`src/rtl/svm_seq_pair_engine.sv`:
```
// Sequential linear-SVM datapath answering the one-vs-one DAG class picker:
// one feature vector per sample, one weight/bias dot product per round.
module svm_seq_pair_engine #(
  parameter int N_features   = 16,
  parameter int featureWidth = 4,
  parameter int weightWidth  = 8,
  parameter int biasWidth    = 12,
  parameter int biasShift    = 0,
  parameter int accWidth     = weightWidth + featureWidth + $clog2(N_features) + 1
) (
  input  logic                                clk,
  input  logic                                rst_n,
  input  logic                                x_valid,
  output logic                                x_ready,
  input  logic [featureWidth*N_features-1:0]  features,
  input  logic [weightWidth*N_features-1:0]   weight,
  input  logic [biasWidth-1:0]                bia,
  input  logic                                done,
  output logic                                svmready,
  output logic                                w_class,
  output logic                                busy
);

  localparam int IDX_W  = (N_features > 1) ? $clog2(N_features) : 1;
  localparam int PROD_W = weightWidth + featureWidth;
  localparam logic [IDX_W-1:0] LAST_IDX = IDX_W'(N_features - 1);
  localparam logic signed [accWidth-1:0] ZERO = '0;

  typedef enum logic [1:0] {IDLE, MAC, DECIDE, EMIT} state_t;

  state_t state, state_next;

  logic [featureWidth*N_features-1:0] feat_q;
  logic signed [accWidth-1:0]         acc;
  logic [IDX_W-1:0]                   idx;
  logic                               hold_off;
  logic                               svmready_q;
  logic                               w_class_q;

  logic signed [weightWidth-1:0] w_sel;
  logic [featureWidth-1:0]       x_sel;
  logic signed [PROD_W-1:0]      product;
  logic signed [accWidth-1:0]    product_ext;
  logic signed [accWidth-1:0]    bias_ext;
  logic signed [accWidth-1:0]    score;

  // Feature is zero-extended by one bit so the multiply stays fully signed.
  assign w_sel       = weight[int'(idx)*weightWidth +: weightWidth];
  assign x_sel       = feat_q[int'(idx)*featureWidth +: featureWidth];
  assign product     = PROD_W'(w_sel) * PROD_W'($signed({1'b0, x_sel}));
  assign product_ext = accWidth'(product);
  assign bias_ext    = accWidth'($signed(bia)) <<< biasShift;
  assign score       = acc + bias_ext;

  // hold_off keeps x_ready low for the picker's one-cycle final state.
  assign x_ready  = (state == IDLE) && !hold_off;
  assign busy     = (state != IDLE);
  assign svmready = svmready_q;
  assign w_class  = w_class_q;

  always_comb begin
    state_next = state;
    case (state)
      IDLE:    if (x_valid && x_ready) state_next = MAC;
      MAC:     if (idx == LAST_IDX) state_next = DECIDE;
      DECIDE:  state_next = EMIT;
      EMIT:    state_next = done ? IDLE : MAC;
      default: state_next = IDLE;
    endcase
  end

  always_ff @(posedge clk or negedge rst_n) begin
    if (!rst_n) begin
      state      <= IDLE;
      feat_q     <= '0;
      acc        <= '0;
      idx        <= '0;
      hold_off   <= 1'b0;
      svmready_q <= 1'b0;
      w_class_q  <= 1'b0;
    end else begin
      state      <= state_next;
      svmready_q <= (state == DECIDE);
      hold_off   <= (state == EMIT) && done;
      case (state)
        IDLE: begin
          if (x_valid && x_ready) begin
            feat_q <= features;
            acc    <= '0;
            idx    <= '0;
          end
        end
        MAC: begin
          acc <= acc + product_ext;
          idx <= idx + IDX_W'(1);
        end
        DECIDE: begin
          w_class_q <= (score >= ZERO);
        end
        EMIT: begin
          if (!done) begin
            acc <= '0;
            idx <= '0;
          end
        end
        default: ;
      endcase
    end
  end

endmodule

```
`config.mk`:
```
export PLATFORM = ihp-sg13g2
export DESIGN_NAME = svm_seq_pair_engine
export DESIGN_NICKNAME = d
export VERILOG_FILES = /design/src/rtl/svm_seq_pair_engine.sv
export SDC_FILE = /design/constraint.sdc
export NUM_CORES = 1
export LEC_CHECK = 0
export BUFFER_PORTS_ARGS = -buffer_cell sg13g2_buf_2
export CAP_MARGIN = 20
export CELL_PAD_IN_SITES_DETAIL_PLACEMENT = 1
export CELL_PAD_IN_SITES_GLOBAL_PLACEMENT = 2
export CORE_UTILIZATION = 36
export DETAILED_ROUTE_END_ITERATION = 10
export PLACE_DENSITY = 0.85
export SLEW_MARGIN = 40
export SYNTH_ARGS = -nofsm -noshare
export SYNTH_HDL_FRONTEND = slang
export SYNTH_SLANG_ARGS = --single-unit
```
`constraint.sdc`:
```
create_clock -name clk -period 9.6 [get_ports clk]
set_input_delay 0.48 -clock clk [delete_from_list [all_inputs] [get_ports clk]]
set_output_delay 0.48 -clock clk [all_outputs]
set_load 0.005 [all_outputs]
```
---- Word level (Yosys, flattened, before mapping) ----
Index checks and enable logic that the tools add are counted.
word-level totals
  word-level logic and storage cells ...... 41
  output and inout bits ................... 4
  input bits .............................. 208
  bits in registers ....................... 90
operators by class
  $mul .................................... 1
  shifts and indexed selects .............. 2
  reductions and logical operators ........ 10
  add/sub/neg operators ................... 3
  multiplexer cells ....................... 10
  equality and inequality tests ........... 7
  $lt $le $gt $ge ......................... 1
operator list
  operator               number
  $shiftx A128 B8 Y8     1
  $shiftx A64 B7 Y4      1
  $pmux W17 S3           1
  $add A17 B12 Y17       2
  $mux W17               2
  $ge A17 B1 Y1 const B  1
  $mul A8 B5 Y12         1
  $pmux W4 S3            1
  $mux W4                2
  $pmux W2 S4            1
  $add A4 B1 Y4 const B  1
  $eq A2 B2 Y1 const B   2
  $eq A4 B4 Y1 const B   1
  $mux W2                2
  $ne A2 B2 Y1 const B   2
  $reduce_and A2 Y1      2
  $logic_and A1 B1 Y1    3
  $reduce_and A3 Y1      1
  $reduce_bool A3 Y1     1
  $eq A2 B1 Y1 const B   1
  $logic_not A2 Y1       1
  $ne A2 B1 Y1 const B   1
  $reduce_bool A2 Y1     1
  $logic_not A1 Y1       1
  $mux W1                1

---- Logic depth before layout (Yosys ltp) ----
Gate-level depths: netlist of run 1.
  depth in word-level cells ............... 5
  gate-level depth with buffers ........... 25
  mapped depth without buffers ............ 20

---- Worst setup path before layout of run 1 ----
OpenSTA, ideal clock, no wires.
  path kind ............................... in2reg
  start ................................... in weight[42]
  end ..................................... reg acc[13]
  required time ........................... 9.481 ns
  setup slack ............................. 5.956 ns
  arrival time ............................ 3.525 ns
  stages .................................. 22
  path through ............................ mux2_1 -> mux4_1 -> mux2_1 -> buf_4 -> and2_1 -> buf_2 -> xnor2_1 -> xnor2_1 -> xnor2_1 -> xor2_1 -> xnor2_1 -> nor3_2 -> o21ai_1 -> nand4_1 -> a21oi_2 -> a21oi_2 -> o21ai_1 -> a221oi_1 -> nor4_2 -> mux2_1 -> mux2_1 -> a21o_1
between the ends
  word-level cells in the longest chain between the ends .. 4
ends and longest elaborated chain
  element               line  RTL
  start, declared       16    input logic [weightWidth*N_features-1:0] weight,
  $shiftx A128 B8 Y8    48    assign w_sel = weight[int'(idx)*weightWidth +: weightWidth];
  $mul A8 B5 Y12        50    assign product = PROD_W'(w_sel) * PROD_W'($signed({1'b0, x_sel}));
  $add A17 B12 Y17      94    acc <= acc + product_ext;
  $pmux W17 S3          85    case (state)
  end signal, assigned  94
  end, declared         34    logic signed [accWidth-1:0] acc;
No other way between the ends.
A chain may end at the register's enable or synchronous reset.

---- Worst setup path after layout of run 1 ----
  start ................................... reg idx[1]
  end ..................................... reg acc[13]
between the ends
  word-level cells in the longest chain between the ends .. 4
ends and longest elaborated chain
  element                                                         line    RTL
  start, declared                                                 35      logic [IDX_W-1:0] idx;
  start signal, assigned                                          95      idx <= idx + IDX_W'(1);
  $shiftx A128 B8 Y8 / $shiftx A64 B7 Y4 (equally long branches)  48, 49
  $mul A8 B5 Y12 (*)                                              50
  $add A17 B12 Y17 (*)                                            94
  $pmux W17 S3 (*)                                                85
Mark *: on every way between the ends. The rest lies on a longest branch, timed or not.

==> results of run 1 <==
-- layout make-up --
type	count	area share
Sequential cell	90	0.276
Timing Repair Buffer	277	0.150
Multi-Input combinational cell	615	0.516
Inverter	28	0.00976
Clock inverter	6	0.00204
Clock buffer	17	0.0469
-- worst paths after layout --
check | start | endpoint | slack (ps)
max | idx[1]$_DFFE_PN0P_ | acc[13]$_DFFE_PN0P_ | 4860
min | w_class$_DFFE_PN0P_ | w_class$_DFFE_PN0P_ | 310
max reg2reg | idx[1]$_DFFE_PN0P_ | acc[13]$_DFFE_PN0P_ | 4860
min reg2reg | w_class$_DFFE_PN0P_ | w_class$_DFFE_PN0P_ | 310
max in group asynchronous | rst_n | feat_q[11]$_DFFE_PN0P_ | 7850
min in group asynchronous | rst_n | feat_q[54]$_DFFE_PN0P_ | 420
-- sequential cells by signal (all words and copies together), names as in the netlist --
name and count:
feat_q 64, acc 17, svmready 1, idx 4
w_class 1, state 2, hold_off 1
-- placed cells by master, fill, tap and decap left out, drive strengths merged, types with 10 or more instances in the layout --
cell	n
xnor2	36
xor2	14
nand2b	18
a21oi	38
a22oi	14
nor2	61
nand2	75
mux4	49
buf	294
nand3	44
inv	34
o21ai	72
nor3	10
mux2	104
a21o	16
and2	16
dfrbpq	90
-- worst max-delay path: stages, from the launching register on --
cell and delay, ps:
dfrbpq_1 250, buf_1 190, buf_1 250, buf_1 370, mux4_1 330, mux2_1 150
mux2_1 220, nand2_1 130, xnor2_1 140, xnor2_1 120, xnor2_1 220, xor2_1 160
xnor2_1 180, nor3_2 90, o21ai_1 100, nand4_1 180, a21oi_2 170, a21oi_1 100
o21ai_1 220, a221oi_1 160, nor4_2 400, mux2_1 250, mux2_1 130, a21o_1 100
-- stage by stage --
stage / hold slack (ps) / worst slack [ps] / area (sq um) / cells / utilization
global route: 322 / 4410 / 16000 / 1033 / 0.437
finish: 308 / 4860 / 16000 / 1033 / 0.437
detailed placement: 305 / 4890 / 15200 / 1010 / 0.416
floorplan: 284 / 5960 / 13500 / 799 / -
global placement: 296 / 4940 / 15200 / 1010 / 0.416
CTS: 315 / 4860 / 16000 / 1033 / 0.437
-- layer usage --
layer   part of all wire  track usage  routed length, um  up-vias
Metal5                 0            0                  0        -
Metal3              0.45        0.142              15400       95
Metal1                 -            -                  -     3448
Metal2              0.53        0.212              18400     3117
Metal4             0.019      0.00117                648        0
-- cells by family (layout without fill, tap and decap cells) --
family,after synthesis,after routing,synth area share
and+or+nand+nor,263,263,0.166
muxes,153,153,0.277
AOI/OAI and AO/OA,149,149,0.111
buffers and inverters,94,328,0.0659
DFF,90,90,0.326
xor gates and xnor gates,50,50,0.0536
==> metrics.cfg, run 1 <==
[cts]
cts_max_path_buffers=2
cts_tree=built
htree_num_levels=4
cts_hold_repair.buffers=0
clk_root_buffer_cell=buf_8
cts_repair_resize_count=0
clock_sink_count=90
postCtsSetupBuffers=0
tritoncts.num_buffers=17
clkLatencyLatePin_ps=310
cts.reportedPaths.clkPinSlew_ps=30

[min_path]
timing.hold.worst.class=flip-flop to flip-flop
timing.hold.worst_path_depth=2

[flow_run]
max-cap-violations=0

[place]
dpl.hpwl_um=28200
gp_routability_congestion=0.645
io_buffer_count=211

[synthesis]
ys_seq_area_frac=0.326
synth_fp_nets=1007
netlist_top_cells_count=mux2_1, dfrbpq_1, nand2_1
yosysWarningCount=1
synthDistinctLibCells=37
synth.top_cell.area_share=0.326
postSynthCellCount=799
number_of_register_bits_inferred_by_synthesis=90
yosys.area.top_type=dfrbpq_1
synth-main-ff-cell=dfrbpq_1
syn_area_sq_mm=0.0135
synth_most_common_cell=mux2_1
synth_area_per_cell_sq_um=16.9
ys_top_cells_by_area=dfrbpq_1, mux4_1, mux2_1

[floorplan]
top_level_ports=212
die_width_um=229
row_count=50
floorplan.initialDensity=0.370
design.die.area_sq_mm=0.0524
tap-cell-count=0
die_h_um=229
standard_cell_core_area_sq_mm=0.0366

[grt]
first_pass_grt_wire_length_um=52000
grt_pass1_vias=7217
overflow=0
largest_net_degree_at_the_start_of_global_routing=17
global_route.usage.total=0.0873
number_of_antenna_violations_at_the_first_check_in_global_routing=0

[cells_and_area]
n_fill_cell=2544
insertedDiodeCount=0
nNetsFinal=1237
seq_area_sq_mm=0.00441
layout-drive-gt1-share=0.235
area_growth_syn_to_layout_pct=18.0
multi_input_area_sq_mm=0.00824

[setup_path]
worst-r2r-cell-count=23
timing_worst_setup_path_type=flip-flop to flip-flop
cp_data_arrival_time_ps=4930
startpoint_type=flip-flop
endpoint_kind=flip-flop
required_ps=9790
worstPathMaxFanout=8

[route]
drt_drc_violations_left=0
wl_final_um=34400
num_vias=6660
route.detailed.wl_per_inst_um=33.3
vias_per_cell=6.45
drt_first_pass_iters=4
drt-initial-drc-count=285
detail-route-antenna-nets=0

[timing]
achievable-frequency_mhz=211
fanout_violations=1
timing.slew.headroom=0.783
post-route-min-period_ps=4740
report.final.slew_viol_count=0
setup_viol=0
final.setup.tns_ps=0
hold_viol_final=0
setup_repair_after_global_routing_missed_its_margin=false
max_slew.worst_pin.slew_ps=543
final.setup_skew_ps=14.8
fin_crit_sh=0.493

[run_status]
run_status=finished with violations
violations=fanout limit

Power of run 1 is left out: the tool's default activity adds up to more than one toggle a clock period on the data nets, which glitch-free logic cannot reach.
==> run 2: changes to the inputs <==
--- a/config.mk
+++ b/config.mk
@@ -9,9 +9,9 @@
 export CAP_MARGIN = 20
 export CELL_PAD_IN_SITES_DETAIL_PLACEMENT = 1
 export CELL_PAD_IN_SITES_GLOBAL_PLACEMENT = 2
-export CORE_UTILIZATION = 36
+export CORE_UTILIZATION = 33
 export DETAILED_ROUTE_END_ITERATION = 10
-export PLACE_DENSITY = 0.85
+export PLACE_DENSITY = 0.82
 export SLEW_MARGIN = 40
 export SYNTH_ARGS = -nofsm -noshare
 export SYNTH_HDL_FRONTEND = slang
==> constraint.sdc (replaced) <==
create_clock -name clk -period 3.9 [get_ports clk]
set_input_delay 0.195 -clock clk [delete_from_list [all_inputs] [get_ports clk]]
set_output_delay 0.195 -clock clk [all_outputs]
set_load 0.005 [all_outputs]
==> metrics.cfg, run 2 (same netlist as run 1, synthesis figures left out) <==
[route]
wl_final_um=35800  ; was 34400 um
detail-route-antenna-nets=0  ; unchanged
route.detailed.wl_per_inst_um=31.6  ; was 33.3 um
drt_drc_violations_left=0  ; unchanged
vias_per_cell=6.07  ; was 6.45
drt_first_pass_iters=4  ; unchanged
drt-initial-drc-count=279  ; was 285
num_vias=6876  ; was 6660

[min_path]
timing.hold.worst.class=input port to flip-flop  ; was flip-flop to flip-flop

[floorplan]
die_width_um=238  ; was 229 um
top_level_ports=212  ; unchanged
die_h_um=238  ; was 229 um
design.die.area_sq_mm=0.0564  ; was 0.0524 sq mm
floorplan.initialDensity=0.335  ; was 0.370
tap-cell-count=0  ; unchanged
row_count=53  ; was 50
standard_cell_core_area_sq_mm=0.0405  ; was 0.0366 sq mm

[grt]
largest_net_degree_at_the_start_of_global_routing=17  ; unchanged
overflow=0  ; unchanged
number_of_antenna_violations_at_the_first_check_in_global_routing=0  ; unchanged
global_route.usage.total=0.0837  ; was 0.0873
first_pass_grt_wire_length_um=53500  ; was 52000 um
grt_pass1_vias=7439  ; was 7217

[setup_path]
timing.critical_path.slowest_cell_delay_ps=260  ; was 400 ps
required_ps=4090  ; was 9790 ps
worstPathMaxFanout=8  ; unchanged
cpMaxStageDelayCell=dfrbpq_2  ; was nor4_2
endpoint_kind=flip-flop  ; unchanged
timing.critical_path.mode_cell=xnor2_1
startpoint_type=flip-flop  ; unchanged
timing_worst_setup_path_type=flip-flop to flip-flop  ; unchanged
cp_data_arrival_time_ps=3930  ; was 4930 ps

[timing]
setup_viol=0  ; unchanged
achievable-frequency_mhz=268  ; was 211 MHz
timing.final.ws_setup_ps=163  ; was 4860 ps
timing.slew.headroom=0.855  ; was 0.783
hold_ws_ps=65.0  ; was 308 ps
final.setup_skew_ps=15.7  ; was 14.8 ps
post-route-min-period_ps=3740  ; was 4740 ps
report.final.slew_viol_count=0  ; unchanged
hold_viol_final=0  ; unchanged
max_slew.worst_pin.slew_ps=362  ; was 543 ps
final.setup.tns_ps=0  ; unchanged
fin_crit_sh=0.958  ; was 0.493
fanout_violations=1  ; unchanged

[cells_and_area]
multi_input_area_sq_mm=0.00828  ; was 0.00824 sq mm
area_growth_syn_to_layout_pct=25.7  ; was 18.0%
largest_register_ff_count=64  ; unchanged
layout_common_cells=buf_2, buf_1, mux2_1, dfrbpq_1, o21ai_1  ; was buf_2, mux2_1, dfrbpq_1, nand2_1, o21ai_1
layout-drive-gt1-share=0.255  ; was 0.235
largestRegisters=feat_q: 64 flops, acc: 17 flops, idx: 4 flops  ; unchanged
top_register=feat_q  ; unchanged
mostFrequentLayoutCell=buf_2  ; unchanged
nNetsFinal=1337  ; was 1237
n_fill_cell=2868  ; was 2544
insertedDiodeCount=0  ; unchanged
final_core_utilization=0.421  ; was 0.437
seq_area_sq_mm=0.00441  ; about the same

[place]
dpl.hpwl_um=29800  ; was 28200 um
detailedPlace.worstSlack_ps=-280  ; was 4890 ps
gp_routability_congestion=0.633  ; was 0.645
io_buffer_count=211  ; unchanged

[cts]
cts_tree=built  ; unchanged
htree_num_levels=4  ; unchanged
clk_root_buffer_cell=buf_8  ; unchanged
tritoncts.num_buffers=17  ; unchanged
cts_hold_repair.buffers=0  ; unchanged
cts_max_path_buffers=2  ; unchanged
cts.reportedPaths.clkPinSlew_ps=30  ; about the same
clock_sink_count=90  ; unchanged
clkLatencyLatePin_ps=310  ; about the same

[flow_run]
max-cap-violations=0  ; unchanged

[run_status]
run_status=finished with violations  ; unchanged
violations=fanout limit  ; unchanged

[run 2: changes by cell type in the layout (fill, tap and decap cells not counted), sizes merged]
cell  previous run  this run
buf            294       394
[run 2: per-stage QoR]
stage	std cells	instance area (sq um)
3_5_place_dp	1074	15800
4_1_cts	1098	16600
3_3_place_gp	1073	15800
6_report	1133	17000
5_1_grt	1133	17000
2_1_floorplan	799	13500
[run 2: path summary, 6_finish.rpt]
path	slack [ps]	cells after the start	startpoint	endpoint
setup / recovery	160	29	idx[1]$_DFFE_PN0P_	acc[11]$_DFFE_PN0P_
hold / removal	70	2	done	hold_off$_DFF_PN0_
setup reg to reg	160	29	idx[1]$_DFFE_PN0P_	acc[11]$_DFFE_PN0P_
hold reg to reg	300	2	w_class$_DFFE_PN0P_	w_class$_DFFE_PN0P_
max in group asynchronous	2750	5	rst_n	feat_q[25]$_DFFE_PN0P_
min in group asynchronous	100	1	rst_n	feat_q[37]$_DFFE_PN0P_
[run 2: repair_timing]
| action | 4_1_cts | 5_1_grt |
|---|---|---|
| pin swaps | 3 | 32 |
| endpoints found under the setup margin | 6 | 8 |
| gates resized for setup | 2 | 32 |
| setup buffers | 1 | 35 |
[run 2: worst max-delay path, delay by kind of cell (launching register included)]
family,cells,cell delay [ps]
xor gates and xnor gates,5,540
buffers and inverters,9,970
AOI/OAI and AO/OA,6,700
and+or+nand+nor,6,610
muxes,3,530
DFF,1,260
[run 2: layer usage]
metal	GRT usage	vias to the layer above	wire length (um)
Metal4	0.00185	0	767
Metal2	0.204	3144	19100
Metal1	-	3648	-
Metal5	0	-	0
Metal3	0.136	84	16000
[run 2: area by class of cell]
class	instances	share of cell area
timing repair buffer	377	0.200
inverter	28	0.00927
sequential	90	0.259
clock buffer	17	0.0440
clock inverter	6	0.00192
multi-input combinational	615	0.486
Power of run 2 is left out for the same reason.
==> run 3: changes to the inputs <==
--- a/config.mk
+++ b/config.mk
@@ -9,9 +9,11 @@
 export CAP_MARGIN = 20
 export CELL_PAD_IN_SITES_DETAIL_PLACEMENT = 1
 export CELL_PAD_IN_SITES_GLOBAL_PLACEMENT = 2
-export CORE_UTILIZATION = 33
+export CORE_MARGIN = 25
+export CORE_UTILIZATION = 36
 export DETAILED_ROUTE_END_ITERATION = 10
-export PLACE_DENSITY = 0.82
+export PLACE_DENSITY = 0.85
+export RECOVER_POWER = 25
 export SLEW_MARGIN = 40
 export SYNTH_ARGS = -nofsm -noshare
 export SYNTH_HDL_FRONTEND = slang
==> constraint.sdc (replaced) <==
create_clock -name clk -period 3.75 [get_ports clk]
set_input_delay 0.1875 -clock clk [delete_from_list [all_inputs] [get_ports clk]]
set_output_delay 0.1875 -clock clk [all_outputs]
set_load 0.005 [all_outputs]
==> metrics.cfg, run 3 (same netlist as run 1, synthesis figures left out) <==
[cells_and_area]
n_fill_cell=2529  ; was 2868
area_growth_syn_to_layout_pct=24.7  ; was 25.7%
insertedDiodeCount=0  ; unchanged
largestRegisters=feat_q: 64 flops, acc: 17 flops, idx: 4 flops  ; unchanged
top_register=feat_q  ; unchanged
final_core_utilization=0.462  ; was 0.421
layout_common_cells=buf_2, buf_1, mux2_1, dfrbpq_1, o21ai_1  ; unchanged
nNetsFinal=1315  ; was 1337
mostFrequentLayoutCell=buf_2  ; unchanged
layout-drive-gt1-share=0.267  ; was 0.255
seq_area_sq_mm=0.00441  ; unchanged
multi_input_area_sq_mm=0.00828  ; about the same
largest_register_ff_count=64  ; unchanged

[grt]
largest_net_degree_at_the_start_of_global_routing=17  ; unchanged
grt_pass1_vias=7542  ; was 7439
first_pass_grt_wire_length_um=56400  ; was 53500 um
global_route.usage.total=0.0843  ; was 0.0837
overflow=0  ; unchanged
number_of_antenna_violations_at_the_first_check_in_global_routing=0  ; unchanged

[floorplan]
die_h_um=244  ; was 238 um
row_count=50  ; was 53
top_level_ports=212  ; unchanged
design.die.area_sq_mm=0.0595  ; was 0.0564 sq mm
standard_cell_core_area_sq_mm=0.0366  ; was 0.0405 sq mm
floorplan.initialDensity=0.370  ; was 0.335
tap-cell-count=0  ; unchanged
die_width_um=244  ; was 238 um

[setup_path]
required_ps=3940  ; was 4090 ps
timing.critical_path.mode_cell=xnor2_1  ; unchanged
worstPathMaxFanout=8  ; unchanged
cp_data_arrival_time_ps=3860  ; was 3930 ps
timing_worst_setup_path_type=flip-flop to flip-flop  ; unchanged
cpMaxStageDelayCell=mux4_1  ; was dfrbpq_2
critical_path.n_buffers_inverters=4  ; was 9
critPathTopFamily=compound AO/OA/AOI/OAI gates  ; was buffers and inverters
crit_path_cell_trace=buf_4 > buf_8 > mux4_1 > mux2_1 > mux2_2 > o21ai_1 > a22oi_1 > xnor2_1 > xnor2_1 > xnor2_1 > o21ai_1 > buf_1 > xnor2_1 > nand2b_1 > a21oi_2 > a21oi_2 > o21ai_1 > a221oi_1 > nor4_2 > buf_2 > mux2_1 > or3_1 > nand3_1
startpoint_type=flip-flop  ; unchanged
timing.critical_path.slowest_cell_delay_ps=230  ; was 260 ps
timing.reg2reg.setup_slack_ps=80  ; was 160 ps
endpoint_kind=flip-flop  ; unchanged

[timing]
post-route-min-period_ps=3670  ; was 3740 ps
hold_viol_final=0  ; unchanged
hold_ws_ps=66.3  ; was 65.0 ps
setup_repair_after_global_routing_missed_its_margin=true
max_slew.worst_pin.slew_ps=348  ; was 362 ps
fanout_violations=1  ; unchanged
achievable-frequency_mhz=272  ; was 268 MHz
report.final.slew_viol_count=0  ; unchanged
setup_viol=0  ; unchanged
timing.slew.headroom=0.861  ; was 0.855
final.setup_skew_ps=11.4  ; was 15.7 ps
fin_crit_sh=0.979  ; was 0.958

[cts]
cts_tree=built  ; unchanged
cts_max_path_buffers=2  ; unchanged
clkLatencyLatePin_ps=310  ; about the same
cts_hold_repair.buffers=0  ; unchanged
clock_sink_count=90  ; unchanged
tritoncts.num_buffers=17  ; unchanged
htree_num_levels=4  ; unchanged
clk_root_buffer_cell=buf_8  ; unchanged
cts.reportedPaths.clkPinSlew_ps=30  ; about the same

[route]
route.layer.metal2.wl_um=21100  ; was 19100 um
num_vias=6978  ; was 6876
route.metal3.wl_um=16700  ; was 16000 um
detail-route-antenna-nets=0  ; unchanged
drt_first_pass_iters=4  ; unchanged
drt_drc_violations_left=0  ; unchanged
vias_per_cell=6.28  ; was 6.07
wl_final_um=38500  ; was 35800 um
metal4_wl_um=661  ; was 767 um
route.detailed.wl_per_inst_um=34.7  ; was 31.6 um
drt-initial-drc-count=341  ; was 279

[run_status]
run_status=finished with violations  ; unchanged
violations=fanout limit  ; unchanged

[min_path]
timing.hold.worst.class=input port to flip-flop  ; unchanged

[place]
dpl.hpwl_um=31400  ; was 29800 um
io_buffer_count=211  ; unchanged
gp_routability_congestion=0.614  ; was 0.633

[flow_run]
max-cap-violations=0  ; unchanged

-- run 3: layer usage --
layer   share of wire  up-vias  global-route usage
Metal1              -     3600                   -
Metal5              0        -                   0
Metal3           0.43       96               0.133
Metal4          0.017        0            0.000660
Metal2           0.55     3282               0.212
-- run 3: worst paths after layout --
| kind | startpoint | to | cells after the start |
|---|---|---|---|
| max | idx[1]$_DFFE_PN0P_ | acc[16]$_DFFE_PN0P_ | 23 |
| min | done | hold_off$_DFF_PN0_ | 2 |
| max reg2reg | idx[1]$_DFFE_PN0P_ | acc[16]$_DFFE_PN0P_ | 23 |
| min reg2reg | acc[2]$_DFFE_PN0P_ | acc[2]$_DFFE_PN0P_ | 1 |
| max in group asynchronous | rst_n | acc[6]$_DFFE_PN0P_ | 5 |
| min in group asynchronous | rst_n | feat_q[45]$_DFFE_PN0P_ | 1 |
-- run 3: through the flow --
step                      setup TNS, ps  area (sq um)  worst slack (ps)  std cells
after global routing               -867         16900              -183       1111
after global placement                0         15700              87.7       1055
final                                 0         16900              77.9       1111
after detailed placement          -85.5         15700             -33.3       1055
after CTS                             0         16500              1.57       1087
after floorplan                       0         13500               204        799
-- run 3: what timing repair did --
| item | CTS | global route |
|---|---|---|
| gates resized for setup | 3 | 35 |
| cloned | 0 | 0 |
| endpoints found under the setup margin | 6 | 8 |
| pin swaps | 8 | 36 |
| setup buffers | 9 | 24 |
-- run 3: cell type report --
type,instances,share of cell area
flip-flops and latches,90,0.261
inverters,28,0.00935
clock buffers,17,0.0444
repair buffers,355,0.192
multi-input cells,615,0.491
clock inverters,6,0.00193
-- run 3: worst reg2reg max path: stages, from the launching register on --
cell      delay, ps
dfrbpq_2        210
buf_4           140
buf_8           120
mux4_1          230
mux2_1          180
mux2_2          220
o21ai_1         140
a22oi_1         110
xnor2_1         160
xnor2_1         130
xnor2_1         140
o21ai_1         190
buf_1           120
xnor2_1         130
nand2b_1        100
a21oi_2         130
a21oi_2          90
o21ai_1         170
a221oi_1        140
nor4_2          190
buf_2           160
mux2_1          190
or3_1           130
nand3_1          40
Power of run 3 is left out for the same reason.
